===== src/rtl/keypad_scanner.sv =====
// keypad_scanner: column-scanned 4x3 keypad with press/release debounce and one strobe per press
module keypad_scanner #(
  parameter int SCAN_DIV     = 1000,
  parameter int DEBOUNCE_CYC = 20000
) (
  input  logic       clk,
  input  logic       reset_n,
  input  logic       en,
  input  logic [3:0] row,
  output logic [2:0] col,
  output logic [3:0] data,
  output logic       is_pressed,
  output logic       is_star_pressed,
  output logic       is_hash_pressed,
  output logic       key_strobe
);
  localparam int DW = $clog2(SCAN_DIV) + 1;
  localparam int CW = $clog2(DEBOUNCE_CYC) + 1;
  localparam logic [DW-1:0] DWELL_LAST = DW'(SCAN_DIV - 1);
  localparam logic [CW-1:0] DB_DONE = CW'(DEBOUNCE_CYC);
  typedef enum logic [1:0] {SCAN, DEBOUNCE, PRESSED, RELEASE} state_t;
  state_t state, state_n;
  logic [3:0] sync1, srow, inv, key, code, code_n, data_n;
  logic [DW-1:0] dwell, dwell_n;
  logic [CW-1:0] cnt, cnt_n, cnt_inc;
  logic [2:0] col_n, col_rot;
  logic [1:0] ridx, ridx_n, row_sel, col_sel;
  logic one_low, watched, pr_n, st_n, hs_n, strobe_n;
  assign inv     = ~srow;
  assign one_low = (inv != 4'd0) && ((inv & (inv - 4'd1)) == 4'd0);
  assign row_sel = inv[0] ? 2'd0 : inv[1] ? 2'd1 : inv[2] ? 2'd2 : 2'd3;
  assign col_sel = !col[0] ? 2'd0 : !col[1] ? 2'd1 : 2'd2;
  // bottom row holds *, 0, # rather than continuing the 1..9 pattern
  assign key     = (row_sel == 2'd3) ? ((col_sel == 2'd0) ? 4'd10 : (col_sel == 2'd1) ? 4'd0 : 4'd11)
                                     : {2'b00, row_sel} * 4'd3 + {2'b00, col_sel} + 4'd1;
  assign col_rot = {col[1:0], col[2]};
  assign watched = srow[ridx];
  assign cnt_inc = (cnt == '1) ? cnt : cnt + CW'(1);
  always_comb begin
    state_n  = state;
    dwell_n  = dwell;
    cnt_n    = cnt;
    col_n    = col;
    ridx_n   = ridx;
    code_n   = code;
    data_n   = data;
    pr_n     = is_pressed;
    st_n     = is_star_pressed;
    hs_n     = is_hash_pressed;
    strobe_n = 1'b0;
    if (!en) begin
      state_n = SCAN;
      dwell_n = '0;
      cnt_n   = '0;
      col_n   = 3'b111;
      pr_n    = 1'b0;
      st_n    = 1'b0;
      hs_n    = 1'b0;
    end else begin
      case (state)
        SCAN: begin
          if (col == 3'b111) begin
            col_n   = 3'b110;
            dwell_n = '0;
          end else if (dwell != DWELL_LAST) begin
            dwell_n = dwell + DW'(1);
          end else begin
            dwell_n = '0;
            if (one_low) begin
              state_n = DEBOUNCE;
              ridx_n  = row_sel;
              code_n  = key;
              cnt_n   = '0;
            end else begin
              col_n = col_rot;
            end
          end
        end
        DEBOUNCE: begin
          if (watched) begin
            state_n = SCAN;
            cnt_n   = '0;
            dwell_n = '0;
            col_n   = col_rot;
          end else begin
            cnt_n = cnt_inc;
            if (cnt_inc == DB_DONE) begin
              state_n  = PRESSED;
              cnt_n    = '0;
              data_n   = code;
              pr_n     = code < 4'd10;
              st_n     = code == 4'd10;
              hs_n     = code == 4'd11;
              strobe_n = 1'b1;
            end
          end
        end
        PRESSED: begin
          if (watched) begin
            state_n = RELEASE;
            cnt_n   = '0;
          end
        end
        default: begin
          if (!watched) begin
            state_n = PRESSED;
            cnt_n   = '0;
          end else begin
            cnt_n = cnt_inc;
            if (cnt_inc == DB_DONE) begin
              state_n = SCAN;
              cnt_n   = '0;
              dwell_n = '0;
              col_n   = col_rot;
              pr_n    = 1'b0;
              st_n    = 1'b0;
              hs_n    = 1'b0;
            end
          end
        end
      endcase
    end
  end
  always_ff @(posedge clk or negedge reset_n) begin
    if (!reset_n) begin
      sync1           <= 4'hf;
      srow            <= 4'hf;
      state           <= SCAN;
      dwell           <= '0;
      cnt             <= '0;
      col             <= 3'b110;
      ridx            <= 2'd0;
      code            <= 4'd0;
      data            <= 4'd0;
      is_pressed      <= 1'b0;
      is_star_pressed <= 1'b0;
      is_hash_pressed <= 1'b0;
      key_strobe      <= 1'b0;
    end else begin
      sync1           <= row;
      srow            <= sync1;
      state           <= state_n;
      dwell           <= dwell_n;
      cnt             <= cnt_n;
      col             <= col_n;
      ridx            <= ridx_n;
      code            <= code_n;
      data            <= data_n;
      is_pressed      <= pr_n;
      is_star_pressed <= st_n;
      is_hash_pressed <= hs_n;
      key_strobe      <= strobe_n;
    end
  end
endmodule


===== config.mk =====
export PLATFORM = ihp-sg13g2
export DESIGN_NAME = keypad_scanner
export DESIGN_NICKNAME = d
export VERILOG_FILES = /design/src/rtl/keypad_scanner.sv
export SDC_FILE = /design/constraint.sdc
export NUM_CORES = 1
export LEC_CHECK = 0
export ABC_CLOCK_PERIOD_IN_PS = 1900
export BUFFER_PORTS_ARGS = -buffer_cell sg13g2_buf_4
export CORE_MARGIN = 25
export CORE_UTILIZATION = 60
export DETAILED_ROUTE_END_ITERATION = 7
export PLACE_DENSITY = 0.82
export SLEW_MARGIN = 20
export SYNTH_ARGS = -nofsm -noshare
export SYNTH_HDL_FRONTEND = slang
export SYNTH_SLANG_ARGS = --single-unit

===== constraint.sdc =====
create_clock -name clk -period 1.9 [get_ports clk]
set_input_delay 0.38 -clock clk [delete_from_list [all_inputs] [get_ports clk]]
set_output_delay 0.38 -clock clk [all_outputs]
set_load 0.01 [all_outputs]

==> impl_metrics.ini, run 1 <==
[run_status]
outcome = finished clean

[die]
core_area_um2 = 8360
die_w_um = 143
die_height_um = 143
dieArea_um2 = 20400
placementRows = 24
io_pins = 18
initial_core_util_pct = 62.0
tapCellCount = 0

[clocking]
numCtsBuffers = 9
ctsResizeCount = 0
clockBufferDepth = 2
clock_sinks = 54
htree_levels = 3
clk_latency_ps = 230
clk_pin_slew_ps = 50
ctsHoldBuffers = 0
clock-root-buffer = buf_4
tritoncts = done
cts_setup_buffers = 0

[layout]
syn2layout_area_growth_pct = 9.24
n_fill_cell = 418
multi_input_area_um2 = 2310
layoutNonFillerInstCount = 368
fin_nets = 375
fin_area_um2 = 5660
drive_gt1_share_pct = 8.15
seqCellArea_um2 = 2650
final_util_pct = 67.7
antenna_cells = 0

[routing]
wl_metal2_mm = 4.07
vias = 2374
antenna_left = 0
route.metal3.wl_mm = 3.81
wl_per_cell_um = 22.2
postRouteWirelength_mm = 8.15
drt-pass1-iter-count = 4
metal4WireLength_um = 271
viasPerCell = 6.45
drt_iter0_markers = 168
drc = 0

[placement]
placed_cells_incl_taps = 357
gp_congestion = 0.523
preCtsSetupSlack_ps = 333
placed_area_um2 = 5520
io_buffer_count = 17
dp_hpwl_mm = 6.34

[logic_synthesis]
ys_ff_latch = 54
synth_top_cell_by_area = dfrbpq_1
synth_area_um2 = 5180
ys.flop_type = dfrbpq_1
ys_warn_count = 1
ys_types = 29
ys_top_cells_by_area = dfrbpq_1 (51%), o21ai_1 (8.4%), nand2_1 (4.2%)
synth_fp_nets = 334
synth_top_cell_area_share_pct = 51.1
synth-seq-area-share_pct = 51.1
synthesis.instances = 327
syn_avg_cell_area_um2 = 15.8

[sta]
rsz0062_at_grt = no
fin_crit_sh_pct = 85.0
worstMarginPinSlew_ps = 300
whs_ps = 200
setup_viol = 0
tns_ps = 0
slew_viol_final = 0
relSlewSlack_pct = 88.0
hold_viol = 0
clock_skew_ps = 4.29
period_minus_slack_ps = 1610
drv_fanout = 0
setup_slack_ps = 285
max_freq_mhz = 619

[power]
power.leakage_nw = 194
vdd_ir_drop_max_mv = 3.10
power.density_nw_per_um2 = 401
total_power_mw = 2.27

[global_routing]
grt_pass1_wl_mm = 13.8
grt_pass1_vias = 2386
globalRouteOverflowTotal = 0
antenna_found_initial = 0
grt_max_degree = 9
grt.total_usage_pct = 5.93

[flow_run]
cap_violations = 0

[worst_setup_path]
cp_data_arrival_time_ps = 1730
end_kind = register
cp_max_fo = 8
start_kind = register
worst-setup-path-type = reg -> reg
cp.required_ps = 2010

[worst_hold_path]
hold_path_class = reg -> reg
-- placed cells by master (no fill, tap or decap), drive strengths merged --
cell type  count
dfrbpq        54
buf           53
o21ai         48
nand2         30
nor2          29
inv           25
a21oi         21
nand3         19
and2          12
mux2          11
nand2b        11
nor2b         10
nor3          10
nand4          7
and4           4
a21o           4
nand3b         3
and3           3
or3            3
nor4           3
xnor2          2
xor2           2
a22oi          2
mux4           1
or2            1
-- flip-flops by register name (all words and copies together) (netlist names) --
register	count
is_star_pressed	1
state	2
cnt	16
srow	4
code	4
data	4
key_strobe	1
is_pressed	1
dwell	11
ridx	2
col	3
sync1	4
is_hash_pressed	1
-- cells by family after synthesis --
kind of cell / after synthesis / synth area share (%)
xor gates and xnor gates: 4 / 1.12
and+or+nand+nor: 145 / 25.3
DFF: 54 / 51.1
AOI/OAI and AO/OA: 75 / 13.5
buffers and inverters: 37 / 4.45
muxes: 12 / 4.59
-- cells in the mapped netlist, drive strengths merged (3+ instances only) --
library cell  count
or3               3
nor3             10
nand3b            3
nor4              3
nand4             7
nand2            30
and2             12
nand3            19
nor2b            10
dfrbpq           54
a21oi            21
o21ai            48
nand2b           11
mux2             11
buf              14
nor2             29
and3              3
and4              4
inv              23
a21o              4
-- worst max-delay path, stage by stage, from the launching register on --
cell and delay, ps:
dfrbpq_1 250, nand4_1 190, nor3_2 160, xnor2_1 130, nand3_1 190, a21o_1 250, buf_1 160, o21ai_1 120
o21ai_1 60
-- layout make-up --
class	count	share of cell area [%]
clock buffers	9	2.31
clock inverters	2	0.192
inverters	23	2.21
multi-input cells	236	40.7
flip-flops and latches	54	46.7
repair buffers	44	7.82
-- power breakdown --
part	switching, mW	internal, mW
Sequential	0.0230	1.57
Combinational	0.147	0.118
Clock	0.232	0.178
Total	0.401	1.87
-- final timing paths --
check                                   start                   end  slack, ps  depth (start not counted)
max reg2reg                cnt[0]$_DFFE_PN0P_  dwell[9]$_DFFE_PN0P_        290                          8
max in group asynchronous             reset_n   data[1]$_DFFE_PN0P_       1030                          3
min in group asynchronous             reset_n    col[1]$_DFFE_PN1P_        340                          1
max                        cnt[0]$_DFFE_PN0P_  dwell[9]$_DFFE_PN0P_        290                          8
min                        sync1[1]$_DFF_PN1_     srow[1]$_DFF_PN1_        200                          0
min reg2reg                sync1[1]$_DFF_PN1_     srow[1]$_DFF_PN1_        200                          0
-- layer usage --
layer,vias to the layer above,track usage (%),part of all wire [%]
Metal5,-,0,0
Metal4,0,0,3.3
Metal3,61,9.61,47
Metal2,1067,14.7,50
Metal1,1246,-,-
No activity file was read; power rests on OpenSTA's default activity.
==> run 2, diff against run 1 <==
--- a/config.mk
+++ b/config.mk
@@ -5,12 +5,12 @@
 export SDC_FILE = /design/constraint.sdc
 export NUM_CORES = 1
 export LEC_CHECK = 0
-export ABC_CLOCK_PERIOD_IN_PS = 1900
+export ABC_CLOCK_PERIOD_IN_PS = 1460
 export BUFFER_PORTS_ARGS = -buffer_cell sg13g2_buf_4
 export CORE_MARGIN = 25
-export CORE_UTILIZATION = 60
+export CORE_UTILIZATION = 54
 export DETAILED_ROUTE_END_ITERATION = 7
-export PLACE_DENSITY = 0.82
+export PLACE_DENSITY = 0.77
 export SLEW_MARGIN = 20
 export SYNTH_ARGS = -nofsm -noshare
 export SYNTH_HDL_FRONTEND = slang
==> constraint.sdc (replaced) <==
create_clock -name clk -period 1.46 [get_ports clk]
set_input_delay 0.292 -clock clk [delete_from_list [all_inputs] [get_ports clk]]
set_output_delay 0.292 -clock clk [all_outputs]
set_load 0.01 [all_outputs]
==> run 2 against run 1 <==
Die area increased by 7.2%; worst setup slack got worse by 190 ps; via count increased by 1.8%; global-route usage decreased by 0.18 points; clock power increased by 33%; hold slack got worse by 28 ps; cell area increased by 3.3%; power increased by 32%; sequential power increased by 29%; clock skew increased by 4.9 ps; critical path type unchanged; largest cell class unchanged.
==> impl_metrics.ini, run 2 (synthesized netlist as in run 1, its figures left out) <==
[run_status]
outcome = finished clean

[layout]
fin_area_um2 = 5850
largest_register = cnt
fin_nets = 395
largest_register_ffs = 16
layout_common_cells = dfrbpq_1 (54), o21ai_1 (48), buf_1 (37)
top_regs = cnt (16), dwell (11)
antenna_cells = 0
drive_gt1_share_pct = 11.3
layoutNonFillerInstCount = 388
syn2layout_area_growth_pct = 12.9
final_common_cell = dfrbpq_1
n_fill_cell = 492

[worst_setup_path]
crit_family = simple AND/OR/NAND/NOR gates
critPathBufInv = 2
cp_data_arrival_time_ps = 1490
path_cells = nand4_1 -> buf_2 -> nor4_2 -> nand4_1 -> nor2_1 -> buf_1 -> a21o_1 -> a22oi_1 -> nand2b_1
slowest_delay_ps = 200
rr_worst_depth = 9
critPathSlowestCell = dfrbpq_1
cp.required_ps = 1580
cp_max_fo = 3
worst-setup-path-type = reg -> reg
start_kind = register
end_kind = register
crit_cells = 9
crit_top_cell = nand4_1

[routing]
antenna_left = 0
drc = 0
postRouteWirelength_mm = 8.73
drt_iter0_markers = 182
vias = 2416
viasPerCell = 6.23
drt-pass1-iter-count = 4
wl_per_cell_um = 22.5

[worst_hold_path]
hold_path_class = in -> reg
holdPathStages = 2

[placement]
dp_hpwl_mm = 6.67
io_buffer_count = 17
placed_area_um2 = 5640
gp_congestion = 0.487
placed_cells_incl_taps = 372

[sta]
period_minus_slack_ps = 1370
tns_ps = 0
setup_viol = 0
drv_fanout = 0
max_freq_mhz = 732
hold_viol = 0
clock_skew_ps = 9.23
relSlewSlack_pct = 88.1
worstMarginPinSlew_ps = 300
rsz0062_at_grt = yes
fin_crit_sh_pct = 93.6
whs_ps = 171
slew_viol_final = 0

[global_routing]
grt_max_degree = 9
grt_pass1_vias = 2476
globalRouteOverflowTotal = 0
grt.total_usage_pct = 5.75
grt_pass1_wl_mm = 14.6
antenna_found_initial = 0

[die]
die_height_um = 148
placementRows = 25
initial_core_util_pct = 56.3
io_pins = 18
core_area_um2 = 9210
die_w_um = 148
dieArea_um2 = 21900
tapCellCount = 0

[power]
vdd_ir_drop_max_mv = 4.19
power.density_nw_per_um2 = 511
power.leakage_nw = 234

[clocking]
tritoncts = done
clockBufferDepth = 2
numCtsBuffers = 9
clk_pin_slew_ps = 50
clock_sinks = 54
htree_levels = 3
clk_latency_ps = 240
clock-root-buffer = buf_4

[flow_run]
cap_violations = 0
## run 2: cell count changes in the layout (fill, tap and decap cells not counted), moves of 2 or more
| cell | before | now |
|---|---|---|
| nor3_2 | 2 | 4 |
| nor3_1 | 8 | 6 |
| buf_1 | 27 | 37 |
| buf_2 | 0 | 9 |
## run 2: timing repair
action,4_1_cts,5_1_grt
setup buffers,0,5
gates resized for setup,0,10
hold buffers,0,0
endpoints found under the setup margin,0,29
## run 2: cell type report
type / count / area (µm²) / share of cell area, %
clock buffer: 9 / 131 / 2.23
clock inverter: 2 / 10.9 / 0.186
sequential: 54 / 2650 / 45.2
inverter: 23 / 125 / 2.14
multi-input combinational: 236 / 2330 / 39.8
timing repair buffer: 64 / 611 / 10.5
## run 2: stage by stage
stage	utilization, %	setup slack, ps	total power, mW
5_1_grt	63.5	-29.0	3.09
3_5_place_dp	61.2	24.7	2.46
6_report	63.5	93.0	2.99
3_3_place_gp	61.2	62.0	2.45
4_1_cts	62.8	0.638	3.00
2_1_floorplan	-	24.5	2.34
## run 2: where the power goes
group / switching (mW) / internal [mW] / total (mW)
combinational: 0.206 / 0.160 / 0.366
clock: 0.314 / 0.232 / 0.546
sequential: 0.0281 / 2.05 / 2.07
total: 0.549 / 2.44 / 2.99
## run 2: metal layers
layer	global-route usage, %	routed length (µm)	vias up
Metal5	0	0	-
Metal4	0.126	173	0
Metal3	9.45	4070	38
Metal2	13.9	4480	1091
Metal1	-	-	1287
## run 2: final timing paths
check,from,endpoint,slack [ps]
min in group asynchronous,reset_n,col[2]$_DFFE_PN1P_,260
worst min register to register,sync1[0]$_DFF_PN1_,srow[0]$_DFF_PN1_,200
worst min-delay path,row[1],sync1[1]$_DFF_PN1_,170
worst max-delay path,cnt[1]$_DFFE_PN0P_,cnt[9]$_DFFE_PN0P_,90
max in group asynchronous,reset_n,cnt[6]$_DFFE_PN0P_,780
worst max register to register,cnt[1]$_DFFE_PN0P_,cnt[9]$_DFFE_PN0P_,90
==> run 3, diff against run 2 <==
--- a/config.mk
+++ b/config.mk
@@ -8,9 +8,9 @@
 export ABC_CLOCK_PERIOD_IN_PS = 1460
 export BUFFER_PORTS_ARGS = -buffer_cell sg13g2_buf_4
 export CORE_MARGIN = 25
-export CORE_UTILIZATION = 54
+export CORE_UTILIZATION = 50
 export DETAILED_ROUTE_END_ITERATION = 7
-export PLACE_DENSITY = 0.77
+export PLACE_DENSITY = 0.72
 export SLEW_MARGIN = 20
 export SYNTH_ARGS = -nofsm -noshare
 export SYNTH_HDL_FRONTEND = slang
==> run 3 against run 2 <==
Largest cell class unchanged; sequential cell count unchanged; power about the same; sequential share of layout area increased by 0.14 points; global-route usage decreased by 0.40 points.
==> impl_metrics.ini, run 3 (synthesized netlist as in run 1, its figures left out) <==
[worst_setup_path]
critPathSlowestCell = dfrbpq_1
cp.required_ps = 1580
worst-setup-path-type = reg -> reg
path_cells = nand4_1 -> buf_1 -> nor3_2 -> xnor2_1 -> nand3_1 -> a21o_1 -> nand2b_2 -> mux2_1
cp_max_fo = 3
start_kind = register
end_kind = register
cp_data_arrival_time_ps = 1530
r2r-start = cnt[3]$_DFFE_PN0P_
slowest_delay_ps = 190
startpoint = cnt[3]$_DFFE_PN0P_

[routing]
viasPerCell = 6.24
drt-pass1-iter-count = 6
wl_metal2_mm = 4.20
antenna_left = 0
drc = 0
vias = 2408
metal4WireLength_um = 178
drt_iter0_markers = 159
postRouteWirelength_mm = 8.48
wl_per_cell_um = 22.0
route.metal3.wl_mm = 4.10

[layout]
top_regs = cnt (16), dwell (11)
fin_area_um2 = 5830
layout_common_cells = dfrbpq_1 (54), o21ai_1 (48), buf_1 (37)
fin_nets = 393
antenna_cells = 0
layoutNonFillerInstCount = 386
largest_register = cnt
drive_gt1_share_pct = 10.6
syn2layout_area_growth_pct = 12.5
final_common_cell = dfrbpq_1
largest_register_ffs = 16

[clocking]
htree_levels = 3
clk_pin_slew_ps = 50
clk_latency_ps = 240
tritoncts = done
clock_sinks = 54
clockBufferDepth = 2
clock-root-buffer = buf_4
numCtsBuffers = 9

[sta]
relSlewSlack_pct = 89.4
fin_crit_sh_pct = 96.7
hold_viol = 0
worstMarginPinSlew_ps = 266
setup_viol = 0
max_freq_mhz = 708
slew_viol_final = 0
drv_fanout = 0
period_minus_slack_ps = 1410
setup_slack_ps = 48.4
rsz0062_at_grt = yes
clock_skew_ps = 10.7
whs_ps = 169

[global_routing]
grt_pass1_wl_mm = 14.6
grt.total_usage_pct = 5.35
grt_max_degree = 9
grt_pass1_vias = 2435
globalRouteOverflowTotal = 0
antenna_found_initial = 0

[placement]
io_buffer_count = 17
preCtsSetupSlack_ps = -18.7
gp_congestion = 0.482
placed_area_um2 = 5630
dp_hpwl_mm = 6.39
placed_cells_incl_taps = 371

[power]
power_switching_share_pct = 18.4
seqPwrFrac_pct = 69.5
total_power_mw = 2.99
combPwrFrac_pct = 12.2
power.density_nw_per_um2 = 512
switchingPower_mw = 0.549
vdd_ir_drop_max_mv = 6.20
power.leakage_nw = 286
p_int_mw = 2.44
p_clk_share_pct = 18.3

[flow_run]
cap_violations = 0

[die]
dieArea_um2 = 23000
tapCellCount = 0
placementRows = 26
die_w_um = 152
initial_core_util_pct = 52.1
io_pins = 18
die_height_um = 152
core_area_um2 = 9950

[run_status]
outcome = finished clean

[worst_hold_path]
min-delay-start = row[2]
hold_path_class = in -> reg
==> run 3: changes by cell type in the layout (fill, tap and decap cells not counted) <==
cell    previous run  this run
a21o_2             1         0
nor2_2             1         2
nor3_1             6         7
a21o_1             3         4
buf_2              9         6
buf_4             27        28
nor2_1            28        27
nor3_2             4         3
==> run 3: final cells by class <==
type                    count  area [µm²]
multi-input cells         236        2320
repair buffers             62         599
fillers                   537        4120
flip-flops and latches     54        2650
clock inverters             2        10.9
inverters                  23         125
clock buffers               9         131
==> run 3: final timing paths <==
path | slack, ps | endpoint | depth (start not counted)
worst max-delay path | 50 | col[0]$_DFFE_PN0P_ | 8
worst min-delay path | 170 | sync1[2]$_DFF_PN1_ | 2
worst max register to register | 50 | col[0]$_DFFE_PN0P_ | 8
worst min register to register | 190 | srow[1]$_DFF_PN1_ | 0
max in group asynchronous | 740 | is_star_pressed$_DFFE_PN0P_ | 3
min in group asynchronous | 270 | dwell[2]$_DFFE_PN0P_ | 1
==> run 3: per-stage QoR <==
| stage | setup TNS [ps] | utilization, % |
|---|---|---|
| global route | -243 | 58.6 |
| floorplan | 0 | - |
| global placement | 0 | 56.5 |
| CTS | 0 | 58.0 |
| detailed placement | -70.8 | 56.5 |
| finish | 0 | 58.6 |
==> run 3: what timing repair did <==
item / in CTS / in global routing
hold buffers: 0 / 0
resized for setup: 1 / 8
setup buffers: 0 / 4
setup endpoints to repair: 8 / 34
pin swaps: 1 / 8
cloned: 0 / 0
==> run 3: critical path, delay by kind of cell (launching register included) <==
kind | cells | cell delay (ps)
simple gates | 4 | 550
flops | 1 | 190
compound gates | 1 | 170
mux | 1 | 160
xor+xnor | 1 | 130
buf+inv | 1 | 110
==> run 3: metal layers <==
metal | part of all wire [%] | vias to the layer above | global-route usage (%)
Metal1 | - | 1282 | -
Metal5 | 0 | - | 0
Metal3 | 48 | 38 | 9.11
Metal2 | 50 | 1088 | 12.6
Metal4 | 2.1 | 0 | 0
==> run 3: power by group through the flow <==
stage	logic (mW)	clock network (mW)	registers [mW]
after floorplan	0.228	0	2.11
after global placement	0.350	0	2.10
after detailed placement	0.359	0	2.11
after CTS	0.362	0.566	2.08
after global routing	0.407	0.635	2.08
final	0.364	0.546	2.08
